$ cat config.mk
export PLATFORM = ihp-sg13g2
export DESIGN_NAME = pwm_breath_multi
export DESIGN_NICKNAME = d
export VERILOG_FILES = /design/src/rtl/pwm_breath_pkg.sv /design/src/rtl/pwm_timebase.sv /design/src/rtl/pwm_breath_multi.sv
export SDC_FILE = /design/constraint.sdc
export NUM_CORES = 1
export LEC_CHECK = 0
export ABC_AREA = 1
export BUFFER_PORTS_ARGS = -buffer_cell sg13g2_buf_2
export CORE_AREA = 20 20 132 135
export CTS_BUF_LIST = sg13g2_buf_8
export DETAILED_ROUTE_END_ITERATION = 8
export DIE_AREA = 0 0 152 155
export PLACE_DENSITY = 0.5
export RECOVER_POWER = 100
export SLEW_MARGIN = 40
export SYNTH_ARGS = -nofsm -noshare
export SYNTH_HDL_FRONTEND = slang
export SYNTH_SLANG_ARGS = --single-unit
$ cat constraint.sdc
create_clock -name clk -period 1.4 [get_ports clk]
set_clock_uncertainty 0.05 [all_clocks]
set_input_delay 0.14 -clock clk [delete_from_list [all_inputs] [get_ports clk]]
set_output_delay 0.14 -clock clk [all_outputs]
set_load 0.01 [all_outputs]
$ cat src/rtl/pwm_breath_pkg.sv
// Shared constants for the multi-channel breathing PWM: channel modes and ramp states.
// Latency: n/a (declarations only).
// Backpressure: n/a.
package pwm_breath_pkg;

    localparam logic [1:0] MODE_OFF    = 2'b00;
    localparam logic [1:0] MODE_ON     = 2'b01;
    localparam logic [1:0] MODE_BREATH = 2'b10;
    localparam logic [1:0] MODE_ANTI   = 2'b11;

    typedef enum logic {
        UP   = 1'b0,
        DOWN = 1'b1
    } ramp_state_t;

    // Counter width for a 0..n-1 counter; a divide-by-1 still needs one bit.
    function automatic int cnt_w(input int n);
        return (n > 1) ? $clog2(n) : 1;
    endfunction

endpackage

$ cat src/rtl/pwm_timebase.sv
// Shared time base: 1 us prescaler, PWM period counter, ramp divider and triangular level FSM.
// Latency: combinational strobes (wrap/step) qualify the current counter values.
// Backpressure: none; free-running while en is high, cleared while en is low.
module pwm_timebase
    import pwm_breath_pkg::*;
#(
    parameter int CLK_MHZ  = 5,
    parameter int STEPS    = 1000,
    parameter int RAMP_DIV = 1,
    parameter int CW       = $clog2(STEPS)
) (
    input  logic          clk,
    input  logic          rst_n,
    input  logic          en,
    output logic [CW-1:0] us_cnt,
    output logic [CW-1:0] level,
    output logic          wrap,
    output logic          step,
    output logic          period_start,
    output logic          ramp_bottom
);

    localparam int PW = cnt_w(CLK_MHZ);
    localparam int DW = cnt_w(RAMP_DIV);
    localparam logic [CW-1:0] LAST = CW'(STEPS - 1);

    logic [PW-1:0] pre_cnt;
    logic [DW-1:0] div_cnt;
    logic          us_tick;
    ramp_state_t   state;
    ramp_state_t   state_nx;
    logic [CW-1:0] level_nx;

    assign us_tick      = en && (pre_cnt == PW'(CLK_MHZ - 1));
    assign wrap         = us_tick && (us_cnt == LAST);
    assign step         = wrap && (div_cnt == DW'(RAMP_DIV - 1));
    assign period_start = en && (pre_cnt == '0) && (us_cnt == '0);
    assign ramp_bottom  = (state == DOWN) && (level == '0);

    always_ff @(posedge clk or negedge rst_n) begin
        if (!rst_n) begin
            pre_cnt <= '0;
            us_cnt  <= '0;
            div_cnt <= '0;
        end else if (!en) begin
            pre_cnt <= '0;
            us_cnt  <= '0;
            div_cnt <= '0;
        end else begin
            pre_cnt <= us_tick ? '0 : pre_cnt + PW'(1);
            if (us_tick) begin
                us_cnt <= wrap ? '0 : us_cnt + CW'(1);
            end
            if (wrap) begin
                div_cnt <= step ? '0 : div_cnt + DW'(1);
            end
        end
    end

    always_ff @(posedge clk or negedge rst_n) begin
        if (!rst_n) begin
            state <= UP;
            level <= '0;
        end else if (!en) begin
            state <= UP;
            level <= '0;
        end else begin
            state <= state_nx;
            level <= level_nx;
        end
    end

    // Turning points hold the level for one extra step so each extreme is shown twice.
    always_comb begin
        state_nx = state;
        level_nx = level;
        if (step) begin
            case (state)
                UP: begin
                    if (level == LAST) state_nx = DOWN;
                    else               level_nx = level + CW'(1);
                end
                DOWN: begin
                    if (level == '0) state_nx = UP;
                    else             level_nx = level - CW'(1);
                end
            endcase
        end
    end

endmodule

$ cat src/rtl/pwm_breath_multi.sv
// Multi-channel breathing LED PWM: per-channel off/on/breathe/antiphase over a shared time base.
// Latency: outputs registered one clk after the counter/level/mode values they reflect.
// Backpressure: none; en low clears the time base and forces outputs low on the next edge.
module pwm_breath_multi
    import pwm_breath_pkg::*;
#(
    parameter int CLK_MHZ  = 5,
    parameter int STEPS    = 1000,
    parameter int RAMP_DIV = 1,
    parameter int CH       = 4
) (
    input  logic            clk,
    input  logic            rst_n,
    input  logic            en,
    input  logic [2*CH-1:0] mode,
    output logic [CH-1:0]   pwm_sig,
    output logic            period_tick,
    output logic            breath_done
);

    localparam int CW = $clog2(STEPS);
    localparam logic [CW-1:0] LAST = CW'(STEPS - 1);

    logic [CW-1:0] us_cnt;
    logic [CW-1:0] level;
    logic [CW-1:0] anti_level;
    logic          wrap;
    logic          step;
    logic          period_start;
    logic          ramp_bottom;
    logic [CH-1:0] hit;

    pwm_timebase #(
        .CLK_MHZ  (CLK_MHZ),
        .STEPS    (STEPS),
        .RAMP_DIV (RAMP_DIV),
        .CW       (CW)
    ) u_timebase (
        .clk          (clk),
        .rst_n        (rst_n),
        .en           (en),
        .us_cnt       (us_cnt),
        .level        (level),
        .wrap         (wrap),
        .step         (step),
        .period_start (period_start),
        .ramp_bottom  (ramp_bottom)
    );

    assign anti_level = LAST - level;

    for (genvar i = 0; i < CH; i++) begin : g_ch
        logic [1:0] mode_q;
        logic       ch_hit;

        // Mode only changes at a period boundary so no period is cut short or stretched.
        always_ff @(posedge clk or negedge rst_n) begin
            if (!rst_n) begin
                mode_q <= MODE_OFF;
            end else if (!en || wrap) begin
                mode_q <= mode[2*i +: 2];
            end
        end

        always_comb begin
            ch_hit = 1'b0;
            case (mode_q)
                MODE_OFF:    ch_hit = 1'b0;
                MODE_ON:     ch_hit = 1'b1;
                MODE_BREATH: ch_hit = (us_cnt < level);
                MODE_ANTI:   ch_hit = (us_cnt < anti_level);
            endcase
        end

        assign hit[i] = ch_hit;
    end

    always_ff @(posedge clk or negedge rst_n) begin
        if (!rst_n) begin
            pwm_sig     <= '0;
            period_tick <= 1'b0;
            breath_done <= 1'b0;
        end else begin
            pwm_sig     <= en ? hit : '0;
            period_tick <= period_start;
            breath_done <= step && ramp_bottom;
        end
    end

endmodule

# ---- Yosys cells after proc, flatten, opt, wreduce, memory -nomap -nowiden
# Cells that the tools add are included.
dict set report totals {
  mem_bits_rw 0
  n_memories 0
  register_bits 39
  romBits 0
  output_inout_bits 6
  latchBits 0
}
dict set report op_classes {
  multipliers 0
  shifts 0
  add_sub_neg 6
  n_eq_ne 20
  reduce_logical 17
  bitwise_logic 2
  magnitude_cmp 2
  n_mux 23
  div_mod_pow 0
}
# op count
set op_table {}
lappend op_table {{$mux 10} 7}
lappend op_table {{$add 10x1->10 const B} 2}
lappend op_table {{$eq 10x10->1 const B} 2}
lappend op_table {{$logic_not 10->1} 2}
lappend op_table {{$lt 10x10->1} 2}
lappend op_table {{$pmux 10 s2} 1}
lappend op_table {{$eq 2x2->1 const B} 8}
lappend op_table {{$pmux 1 s4} 4}
lappend op_table {{$sub 10x1->10 const B} 1}
lappend op_table {{$sub 10x10->10 const A} 1}
lappend op_table {{$eq 2x1->1 const B} 4}
lappend op_table {{$logic_not 2->1} 4}
lappend op_table {{$logic_and 1x1->1} 7}
lappend op_table {{$mux 1} 7}
lappend op_table {{$mux 3} 2}
lappend op_table {{$ne 2x1->1 const B} 3}
lappend op_table {{$ne 3x3->1 const B} 2}
lappend op_table {{$mux 4} 1}
lappend op_table {{$add 3x1->3 const B} 1}
lappend op_table {{$eq 3x3->1 const B} 1}
lappend op_table {{$logic_not 3->1} 1}
lappend op_table {{$reduce_and 3->1} 1}
lappend op_table {{$not 1->1} 2}
lappend op_table {{$pmux 1 s2} 1}
lappend op_table {{other kinds (3)} 3}

# ---- Longest topological paths before layout
# Gate-level depths: netlist of run 1.
dict set report logic_depth {
  word_depth 7
  ltp_mapped 14
  mapped_depth_nobuf 14
}

# ---- Modules after synthesis
# Synthesis of run 1 repeated with hierarchy kept, for this count alone.
dict set report unflattened {
  cells_unflattened 350
  area_unflattened_um2 4581.2
}
# module area_per_inst_um2 instances cells_per_inst seq_area_each_um2
set modules_own_cells {}
lappend modules_own_cells {pwm_timebase 2859.5 1 213 1224.7}
lappend modules_own_cells {pwm_breath_multi 1721.7 1 137 685.8}

# ---- Least setup slack after synthesis of run 1
# OpenSTA, ideal clock, no wires.
dict set report synth_path {
  path_type {reg2reg}
  start {reg u_timebase.us_cnt[8]}
  end {reg u_timebase.level[9]}
  setup_time_ps 120
  setup_slack_ps 187
  t_arrival_ps 1043
  required_ps 1230
  stages_incl_launch_ff 11
  cell_sequence {dfrbpq_1 -> nand2_1 -> inv_1 -> nand2_1 -> nor4_2 -> nand2_2 -> nand2_2 -> nand3_1 -> nand2_1 -> nand2_1 -> nor2b_1}
}
dict set report synth_between {
  elab_chain_len 5
}
# item line_no
set synth_lines {}
lappend synth_lines {{from (decl)} pwm_timebase.sv:15} ;# output logic [CW-1:0] us_cnt,
lappend synth_lines {{from (signal assigned)} pwm_timebase.sv:52} ;# us_cnt <= wrap ? '0 : us_cnt + CW'(1);
lappend synth_lines {{$eq 10x10->1} pwm_timebase.sv:35} ;# assign wrap = us_tick && (us_cnt == LAST);
lappend synth_lines {{$logic_and 1x1->1} pwm_timebase.sv:35}
lappend synth_lines {{$logic_and 1x1->1} pwm_timebase.sv:36} ;# assign step = wrap && (div_cnt == DW'(RAMP_DIV - 1));
lappend synth_lines {{$ne 2x1->1 (no line)} n/a}
lappend synth_lines {{$reduce_and 3->1 (no line)} n/a}
lappend synth_lines {{to (signal assigned)} pwm_timebase.sv:69} ;# level <= level_nx;
lappend synth_lines {{to (decl)} pwm_timebase.sv:16} ;# output logic [CW-1:0] level,
# Every way passes these cells.
# A chain may end at the register's enable or synchronous reset.

# ---- Worst setup path after layout of run 1
dict set report layout_path {
  start {reg u_timebase.level[2]}
  end {reg u_timebase.level[5]}
}
dict set report layout_between {
  elab_chain_len 5
}
# item line_no
set layout_lines {}
lappend layout_lines {{$sub 10x1->10 / $add 10x1->10 (equally long branches)} {pwm_timebase.sv:85, pwm_timebase.sv:81}}
lappend layout_lines {{$mux 10 (on tied branches)} {pwm_timebase.sv:84, pwm_timebase.sv:80}}
lappend layout_lines {{$pmux 10 s2} pwm_timebase.sv:78} ;# case (state)
lappend layout_lines {{$mux 10} pwm_timebase.sv:77} ;# if (step) begin
lappend layout_lines {{$mux 10} pwm_timebase.sv:64} ;# end else if (!en) begin
# Parallel ways exist; a longest one is shown, timed or not. The select of a mux whose other input is x is not followed.

==> results.txt, run 1 <==
----------------------------------------------------
[Cells and area]
  Final cell utilization of the core ... 0.419
  Share of final-layout standard cells stronger than drive strength 1 ... 0.0998
  Fill cell total of the finished layout ... just over 800
  Number of nets at the end of the flow ... 413
  Diodes inserted ... 0
  P&R area growth vs syn ... 14.4%

[Critical path]
  Reg2Reg Capture Point ... u_timebase.level[5]$_DFFE_PN0P_
  Largest fanout on the critical path ... 5
  CP endpoint kind ... flop
  R2R Setup Slk ... 110 ps
  Worst setup path class ... reg -> reg
  Slowest cell on crit path ... sg13g2_dfrbpq_2
  Cell count of the worst reg-to-reg path ... 10
  Kind of start point of the critical path ... flop
  Source of the worst register-to-register timing path ... u_timebase.level[2]$_DFFE_PN0P_
  Cell breakdown of the critical path ... buf_1, nor2_1, nand4_1, nor3_1, nor2b_1, nand2_2, nand2_2, inv_1, nand2_1, o21ai_1
  Critical path arrival ... 1270 ps
  Critical path startpoint ... u_timebase.level[2]$_DFFE_PN0P_
  Delay of the slowest critical-path stage ... 200 ps
  Data required time of the critical path ... 1380 ps
  Most frequent CP cell ... sg13g2_nand2_2

[Floorplanning]
  Tapcells ... 0
  Area of the core ... 12300 um2
  Die Span Y ... about 160 um
  Chip width ... 152 um
  IO Count ... 17
  Row cnt ... 29
  Die ar. ... 23600 um2
  Initial core utilization ... 0.366

[STA]
  Top achievable clock speed ... just under 800 MHz
  Setup violators final ... 0
  Transition time at the pin with the least slew margin ... 244 ps
  Max-slew violation total from the final report ... 0
  Shortest period the worst path allows ... 1290 ps
  Worst hold slack ... 85.3 ps
  Pins over their fanout limit ... 0
  Portion of the clock cycle consumed by the worst path in the final layout ... 0.918
  Worst slew margin relative to its limit ... 0.903
  Number of failing hold endpoints at the final stage ... 0
  Setup Total Neg Slack ... 0 ps

[Global routing]
  Via count of the first global-routing pass ... 2407
  Residual overflow from global routing ... 0
  All-layer global routing usage ... 0.0514
  Maximum number of pins on one net before global-route repair ... 9
  Global-route wire length before repair ... between 10000 and 15000 um
  Antenna violations before repair ... 0

[Routing]
  Per-cell via count in the routed design ... roughly 5.6
  Violation count after the first detailed-route iteration ... 80
  Detailed-route wire length ... 8350 um
  Per-cell routed wire length ... 20.8 um
  Remaining design rule violation count ... 0
  Total via count in the routed design ... approximately 2300
  First-pass DRT Iterations ... 4
  Residual antenna-violating net count after detailed routing ... 0

[Min path]
  Source of the worst hold timing path ... mode[4]
  Classification of the worst-slack hold path ... in -> reg
  Worst hold path stage count ... 3
  End point of the most critical hold path ... g_ch[2].mode_q[0]$_DFFE_PN0P_

[Synthesis]
  Mapped Cells ... ~330
  Yosys warnings ... 1
  Register bit total from synthesis ... 39
  Synthesized netlist net count ... around 350
  Proportion of synthesized chip area in sequential cells ... 0.426
  Leading area contributor after synthesis ... sg13g2_dfrbpq_1
  Average footprint of a synthesized cell ... roughly 13 um2
  Netlist Area Pre-Place ... 4490 um2
  Number of unique standard cell types used by synthesis ... 26
  Ranking of synthesized cells by area ... sg13g2_dfrbpq_1 43%, sg13g2_nand2_1 11%, sg13g2_nor2_1 7.6%, sg13g2_inv_1 4.7%, sg13g2_o21ai_1 4.2%
  Portion of synthesized cell area occupied by the leading cell type ... 0.426

[Job]
  Number of maximum-capacitance constraint violations ... 0

[Pwr]
  Leakage dissipation ... ~460 nW
  Worst supply voltage drop on vdd ... 4.18 mV
  Power consumption ... about 2.4 mW
  Power density over cell area ... 476 nW/um2

[Place]
  Detailed placement HPWL ... 6510 um
  Port-buffer cells ... 16
  Routability-driven placement congestion ratio ... 0.486

[Clock network]
  Largest buffer count on any clock path ... 2
  Number of buffers created by CTS ... 9
  Num Clock Sinks ... 39
  CTS Root Buffer Type ... sg13g2_buf_8
  Number of H-tree branching levels ... 3
  Clock-pin slew on the worst setup and hold paths ... 30 ps
  TritonCTS clock tree ... built
  Worst-Skew Late Latency ... between 150 and 200 ps

[Outcome]
  Run status ... completed

----------------------------------------------------
## power breakdown
| part | switching [mW] | internal [mW] |
|---|---|---|
| clock | 0.306 | 0.474 |
| sequential | 0.0138 | 1.55 |
| combinational | 0.0591 | 0.0432 |
| total | 0.379 | 2.07 |
## placed cells by master (no fill, tap or decap), types with 2 or more instances in the layout
master,netlist,routed
sg13g2_nand2b_1,9,9
sg13g2_dfrbpq_1,39,37
sg13g2_nand2_1,68,66
sg13g2_o21ai_1,21,21
sg13g2_nand3_1,18,18
sg13g2_xnor2_1,8,8
sg13g2_nand2_2,5,7
sg13g2_nor3_1,17,16
sg13g2_nor4_1,3,3
sg13g2_a22oi_1,4,4
sg13g2_nand4_1,5,5
sg13g2_inv_1,39,40
sg13g2_buf_1,1,50
sg13g2_buf_2,1,11
sg13g2_xor2_1,10,10
sg13g2_dfrbpq_2,0,2
sg13g2_a21oi_1,13,13
sg13g2_nor2b_1,9,9
sg13g2_nor2_1,47,44
sg13g2_inv_2,2,2
sg13g2_nor2_2,1,4
sg13g2_mux2_1,4,4
sg13g2_buf_8,4,11
sg13g2_a21o_1,3,3
## state kept, by name (all words and copies together) (netlist names)
signal,flops
u_timebase.level,10
u_timebase.div_cnt,1
u_timebase.state,1
breath_done,1
g_ch.mode_q,8
u_timebase.us_cnt,10
period_tick,1
pwm_sig,4
u_timebase.pre_cnt,3
## how the worst max path moves through the flow
stage,to,slack (ps),cells past startpoint
2_1_floorplan,u_timebase.level[9]$_DFFE_PN0P_,190,10
3_3_place_gp,pwm_sig[3]$_DFF_PN0_,50,13
3_5_place_dp,pwm_sig[1]$_DFF_PN0_,60,13
4_1_cts,pwm_sig[3]$_DFF_PN0_,40,13
5_1_grt,u_timebase.level[8]$_DFFE_PN0P_,-10,10
6_report,u_timebase.level[5]$_DFFE_PN0P_,110,10
## critical path, delay by kind of cell, from the launching register on
family	cells	cell delay (ps)
AO/OA/AOI/OAI	1	50
buffers and inverters	2	230
flip-flops	1	200
AND/OR/NAND/NOR	7	610
## final cells by class
cell class	instances	area [um2]	share of cell area
Clock buffer	9	212	0.0413
Clock inverter	1	5.44	0.00106
Inverter	41	227	0.0442
Multi-Input combinational cell	248	2270	0.441
Sequential cell	39	1910	0.373
Timing Repair Buffer	63	510	0.0993
## per-stage QoR
step                      instance area [um2]  cells  setup slack, ps
after floorplan                          4490    334              187
after detailed placement                 4870    385             63.3
final                                    5130    401              114
after CTS                                5080    395             40.4
after global placement                   4870    385             48.1
after global routing                     5130    401            -9.81
## cells in the mapped netlist (all sizes together)
| cell type | instances |
|---|---|
| nand2 | 73 |
| nand4 | 5 |
| xor2 | 10 |
| buf | 6 |
| inv | 41 |
| xnor2 | 8 |
| o21ai | 21 |
| nand3 | 18 |
| a21o | 3 |
| nor2 | 48 |
| nor3 | 17 |
| a22oi | 4 |
| a221oi | 1 |
| a21oi | 13 |
| mux2 | 4 |
| nor4 | 4 |
| nor2b | 10 |
| nand2b | 9 |
| dfrbpq | 39 |
## kinds of logic (layout without fill, tap and decap cells)
kind of cell | Yosys count | in the layout | synth area share
mux | 4 | 4 | 0.0162
compound gates | 42 | 42 | 0.0901
xor+xnor | 18 | 18 | 0.0582
simple gates | 184 | 184 | 0.335
flops | 39 | 39 | 0.426
buf+inv | 47 | 114 | 0.0752
## repair_timing
item,CTS,global route
hold endpoints to repair,0,0
endpoints found under the setup margin,0,15
resized for setup,0,11
setup buffers,0,6
hold buffers,0,0
## routing by layer
layer | routed length, um | track usage | up-vias
Metal5 | 9 | 0 | -
Metal4 | 107 | 0 | 4
Metal3 | 3860 | 0.0855 | 25
Metal2 | 4380 | 0.125 | 982
Metal1 | - | - | 1249
(Power assumes the default switching activity.)
==> run 2, diff against run 1 <==
Settings changed: HOLD_SLACK_MARGIN set to 0.02, PLACE_DENSITY 0.5 to 0.52.
Clock period 1.4 ns to 1.15 ns, I/O delays scaled along.
==> results.txt, run 2 (synthesized netlist as in run 1, its figures left out) <==
----------------------------------------------------
[Pwr]
  Leakage dissipation ... between 400 and 500 nW
  Worst supply voltage drop on vdd ... 6.36 mV
  Power density over cell area ... 509 nW/um2

[Critical path]
  Slowest cell on crit path ... sg13g2_dfrbpq_2
  Most frequent CP cell ... sg13g2_nand2_2
  CP endpoint kind ... flop
  Data required time of the critical path ... between 1000 and 1500 ps
  Reg2Reg Capture Point ... u_timebase.level[2]$_DFFE_PN0P_
  Cell breakdown of the critical path ... buf_1, nor2_1, nand4_1, nor3_2, nor2b_1, nand2_2, nand2_2, buf_2, o21ai_1
  Worst setup path class ... reg -> reg
  R2R Setup Slk ... -100 ps
  Delay of the slowest critical-path stage ... 210 ps
  Kind of start point of the critical path ... flop
  Critical path arrival ... 1240 ps
  Largest fanout on the critical path ... 5
  Cell count of the worst reg-to-reg path ... 9
  Source of the worst register-to-register timing path ... u_timebase.level[1]$_DFFE_PN0P_

[STA]
  Final Worst Setup Slack ... -102 ps
  Worst hold slack ... 52.6 ps
  Shortest period the worst path allows ... about 1300 ps
  Setup violators final ... 20
  Pins over their fanout limit ... 0
  Portion of the clock cycle consumed by the worst path in the final layout ... 1.09
  Top achievable clock speed ... 799 MHz
  Unrepaired setup endpoints after global routing ... true
  Transition time at the pin with the least slew margin ... 285 ps
  Number of failing hold endpoints at the final stage ... 0
  Worst slew margin relative to its limit ... 0.886
  Max-slew violation total from the final report ... 0

[Routing]
  Residual antenna-violating net count after detailed routing ... 0
  Total via count in the routed design ... 2495
  Remaining design rule violation count ... 0
  Per-cell routed wire length ... 19.3 um
  Detailed-route wire length ... 9270 um
  Violation count after the first detailed-route iteration ... 149
  First-pass DRT Iterations ... 4
  Per-cell via count in the routed design ... 5.19

[Outcome]
  Violations in the final reports ... setup timing
  Run status ... complete, but fails checks

[Clock network]
  Clock-pin slew on the worst setup and hold paths ... roughly 30 ps
  Number of buffers inserted by hold repair at cts ... 0
  Largest buffer count on any clock path ... 2
  TritonCTS clock tree ... built
  Worst-Skew Late Latency ... 170 ps
  CTS Root Buffer Type ... sg13g2_buf_8
  Num Clock Sinks ... 39
  Number of H-tree branching levels ... 3
  Number of buffers created by CTS ... 9

[Cells and area]
  P&R area growth vs syn ... 31.7%
  Number of nets at the end of the flow ... 493
  Commonest non-fill, non-tap cell in the layout ... sg13g2_buf_1
  Diodes inserted ... 0
  Fill cell total of the finished layout ... 791
  Share of final-layout standard cells stronger than drive strength 1 ... 0.183
  Most frequent cells in the layout ... 115 x sg13g2_buf_1, 58 x sg13g2_nand2_1, 38 x sg13g2_nor2_1
  Largest regs ... u_timebase.level: 10 flops, u_timebase.us_cnt: 10 flops, g_ch.mode_q: 8 flops

[Place]
  Routability-driven placement congestion ratio ... 0.492
  Detailed placement HPWL ... 7040 um
  Port-buffer cells ... 16
  Post-Place Setup Slack ... -170 ps

[Floorplanning]
  Die Span Y ... 155 um
  Chip width ... roughly 150 um
  Tapcells ... 0
  Initial core utilization ... 0.366
  Area of the core ... 12300 um2
  IO Count ... 17
  Row cnt ... 29
  Die ar. ... 23600 um2

[Job]
  Number of maximum-capacitance constraint violations ... 0

[Global routing]
  Global-route wire length before repair ... ~15000 um
  Residual overflow from global routing ... 0
  Antenna violations before repair ... 0
  Maximum number of pins on one net before global-route repair ... 9
  Via count of the first global-routing pass ... 2582
  All-layer global routing usage ... 0.0569

[Min path]
  Source of the worst hold timing path ... mode[6]
  Classification of the worst-slack hold path ... in -> reg
  Worst hold path stage count ... 3
  End point of the most critical hold path ... g_ch[3].mode_q[0]$_DFFE_PN0P_

----------------------------------------------------
==> run 2: changes by cell type in the layout (fill, tap and decap cells not counted), sizes merged <==
cell / previous run / this run
buf: 72 / 152
==> run 2: metrics by stage <==
| stage | cell area, um2 | total power [mW] | TNS, ps | util | instances |
|---|---|---|---|---|---|
| 2_1_floorplan | 4510 | 1.99 | -123 | - | 334 |
| 4_1_cts | 5870 | 3.03 | -843 | 0.479 | 477 |
| 5_1_grt | 5910 | 3.11 | -3720 | 0.482 | 481 |
| 6_report | 5910 | 3.01 | -998 | 0.482 | 481 |
| 3_3_place_gp | 5380 | 2.06 | -2190 | 0.439 | 454 |
| 3_5_place_dp | 5380 | 2.06 | -2420 | 0.439 | 454 |
==> run 2: what timing repair did <==
| action | in CTS | in global routing |
|---|---|---|
| pin swaps | 18 | 10 |
| resized for setup | 43 | 9 |
| setup endpoints to repair | 25 | 30 |
| endpoints found under the hold margin | 0 | 0 |
| setup buffers | 13 | 4 |
==> run 2: worst max-delay path by stage <==
stage	start	slack (ps)	cells after the start	to
after floorplan	u_timebase.us_cnt[1]$_DFFE_PN0P_	-50	10	u_timebase.level[9]$_DFFE_PN0P_
after global placement	u_timebase.level[2]$_DFFE_PN0P_	-160	14	pwm_sig[3]$_DFF_PN0_
after detailed placement	u_timebase.level[1]$_DFFE_PN0P_	-170	13	pwm_sig[3]$_DFF_PN0_
after CTS	u_timebase.pre_cnt[1]$_DFF_PN0_	-90	11	u_timebase.level[9]$_DFFE_PN0P_
after global routing	u_timebase.state$_DFFE_PN0P_	-200	12	u_timebase.level[9]$_DFFE_PN0P_
final	u_timebase.level[1]$_DFFE_PN0P_	-100	9	u_timebase.level[2]$_DFFE_PN0P_
==> run 2: worst max-delay path, delay by kind of cell (launching register included) <==
kind / cells / cell delay (ps)
buf+inv: 2 / 200
compound gates: 1 / 90
simple gates: 6 / 580
flops: 1 / 210
==> run 2: metal layers <==
layer	wire length [um]	vias up	track usage	part of all wire
Metal5	0	-	0	0
Metal4	112	0	0	0.012
Metal3	4060	16	0.0895	0.44
Metal2	5110	1073	0.145	0.55
Metal1	-	1406	-	-
==> run 2: cell type report <==
class / count / area, um2 / share of cell area
Timing Repair Buffer: 143 / 1180 / 0.200
Sequential cell: 39 / 1930 / 0.326
Inverter: 41 / 240 / 0.0405
Clock inverter: 1 / 5.44 / 0.000921
Clock buffer: 9 / 212 / 0.0359
Multi-Input combinational cell: 248 / 2340 / 0.397
==> run 2: power breakdown <==
group	total, mW	internal (mW)	switching, mW
logic	0.146	0.0687	0.0769
registers	1.90	1.89	0.0154
clock network	0.959	0.577	0.382
total	3.01	2.53	0.474
==> run 3, diff against run 2 <==
Settings changed: CORE_AREA 20 20 132 135 to 20 20 111 114, DIE_AREA 0 0 152 155 to 0 0 131 134, PLACE_DENSITY 0.52 to 0.75.
==> results.txt, run 3 (synthesized netlist as in run 1, its figures left out) <==
----------------------------------------------------
[Global routing]
  Via count of the first global-routing pass ... approximately 2700
  All-layer global routing usage ... 0.0826
  Residual overflow from global routing ... 0
  Maximum number of pins on one net before global-route repair ... 9
  Antenna violations before repair ... 0
  Global-route wire length before repair ... between 15000 and 20000 um

[Place]
  Inst Count DP ... 454
  Routability-driven placement congestion ratio ... ~0.48
  Detailed placement HPWL ... 7200 um
  Port-buffer cells ... 16

[Pwr]
  Power density over cell area ... 488 nW/um2
  Worst supply voltage drop on vdd ... 10.9 mV
  Leakage dissipation ... 173 nW

[STA]
  Unrepaired setup endpoints after global routing ... true
  Max-slew violation total from the final report ... 0
  Top achievable clock speed ... 784 MHz
  Setup violators final ... 28
  Final Worst Setup Slack ... -125 ps
  Worst hold slack ... 54.6 ps
  Transition time at the pin with the least slew margin ... 254 ps
  Portion of the clock cycle consumed by the worst path in the final layout ... 1.11
  Number of failing hold endpoints at the final stage ... 0
  Shortest period the worst path allows ... 1280 ps
  Worst slew margin relative to its limit ... 0.899
  Pins over their fanout limit ... 0

[Floorplanning]
  Row cnt ... 24
  Chip width ... 131 um
  Die Span Y ... 134 um
  Area of the core ... approximately 8200 um2
  IO Count ... 17
  Tapcells ... 0
  Die ar. ... 17600 um2
  Initial core utilization ... 0.545

[Routing]
  Per-cell routed wire length ... 20.8 um
  Per-cell via count in the routed design ... 5.72
  Violation count after the first detailed-route iteration ... 232
  Remaining design rule violation count ... 0
  Wire length on Metal3 ... 3820 um
  First-pass DRT Iterations ... 4
  Residual antenna-violating net count after detailed routing ... 0
  Detailed-route wire length ... 10300 um
  Routed length on Metal2 ... 5730 um
  Detailed-routed wire length on Metal4 ... roughly 730 um
  Total via count in the routed design ... 2820

[Clock network]
  CTS Root Buffer Type ... sg13g2_buf_8
  Number of buffers inserted by hold repair at cts ... 0
  Largest buffer count on any clock path ... 2
  Number of buffers created by CTS ... 9
  Number of H-tree branching levels ... 3
  Num Clock Sinks ... 39
  TritonCTS clock tree ... built
  Worst-Skew Late Latency ... between 150 and 200 ps
  Clock-pin slew on the worst setup and hold paths ... ~30 ps

[Critical path]
  Critical path arrival ... between 1000 and 1500 ps
  Kind of start point of the critical path ... flop
  Data required time of the critical path ... 1140 ps
  Worst setup path class ... reg -> reg
  Largest fanout on the critical path ... 3
  CP endpoint kind ... flop

[Outcome]
  Run status ... complete, but fails checks
  Violations in the final reports ... setup timing

[Cells and area]
  Largest regs ... u_timebase.level: 10 flops, u_timebase.us_cnt: 10 flops, g_ch.mode_q: 8 flops
  Number of nets at the end of the flow ... slightly above 500
  Final instance count without filler cells ... 493
  Share of final-layout standard cells stronger than drive strength 1 ... 0.227
  Commonest non-fill, non-tap cell in the layout ... sg13g2_buf_1
  Diodes inserted ... 0
  P&R area growth vs syn ... 37.0%
  Final cell utilization of the core ... 0.747
  Most frequent cells in the layout ... 124 x sg13g2_buf_1, 46 x sg13g2_nand2_1, 33 x sg13g2_nor2_1

[Min path]
  Classification of the worst-slack hold path ... in -> reg

[Job]
  Number of maximum-capacitance constraint violations ... 0

----------------------------------------------------
-- run 3: changes by cell type in the layout (fill, tap and decap cells not counted), sizes merged --
cell,previous run,this run
buf,152,164
-- run 3: power breakdown --
group          total (mW)  switching, mW  internal, mW
clock               0.928          0.352         0.576
sequential           1.91         0.0179          1.89
combinational       0.163         0.0874        0.0758
-- run 3: area by class of cell --
class,instances,area [um2]
Multi-Input combinational cell,248,2430
Fill cell,375,2080
Sequential cell,39,1920
Timing Repair Buffer,155,1330
Inverter,41,247
Clock buffer,9,212
Clock inverter,1,5.44
-- run 3: final timing paths --
path,start,end,slack [ps],cells past startpoint
min in group asynchronous,rst_n,u_timebase.us_cnt[4]$_DFFE_PN0P_,240,1
min reg2reg,u_timebase.div_cnt$_DFFE_PN0P_,u_timebase.div_cnt$_DFFE_PN0P_,250,1
max reg2reg,u_timebase.pre_cnt[0]$_DFF_PN0_,u_timebase.level[4]$_DFFE_PN0P_,-130,10
min,mode[2],g_ch[1].mode_q[0]$_DFFE_PN0P_,50,3
max,u_timebase.pre_cnt[0]$_DFF_PN0_,u_timebase.level[4]$_DFFE_PN0P_,-130,10
max in group asynchronous,rst_n,breath_done$_DFF_PN0_,490,2
-- run 3: worst max-delay path, stage by stage (launching register included) --
cell and delay, ps:
sg13g2_dfrbpq_2 180, sg13g2_nor2_2 70, sg13g2_nand2_1 100, sg13g2_inv_2 50, sg13g2_nand2_2 70, sg13g2_nor4_2 160
sg13g2_nand2_2 120, sg13g2_buf_2 120, sg13g2_a21oi_1 80, sg13g2_o21ai_1 90, sg13g2_o21ai_1 60
-- run 3: what timing repair did --
item,4_1_cts,5_1_grt
resized for setup,54,33
setup endpoints to repair,21,31
cloned,0,0
pin swaps,31,19
setup buffers,27,8
-- run 3: metrics by stage --
stage | TNS, ps | power, mW | area (um2) | setup slack, ps
after floorplan | -123 | 1.99 | 4510 | -53.4
after global placement | -1160 | 2.05 | 5370 | -149
after detailed placement | -1780 | 2.06 | 5370 | -188
after CTS | -842 | 3.00 | 6020 | -76.7
after global routing | -4360 | 3.08 | 6150 | -199
final | -1640 | 3.00 | 6150 | -125
-- run 3: layer usage --
metal	global-route usage	up-vias	part of all wire
Metal3	0.111	124	0.37
Metal4	0.00165	0	0.071
Metal5	0	-	0
Metal2	0.236	1264	0.56
Metal1	-	1432	-
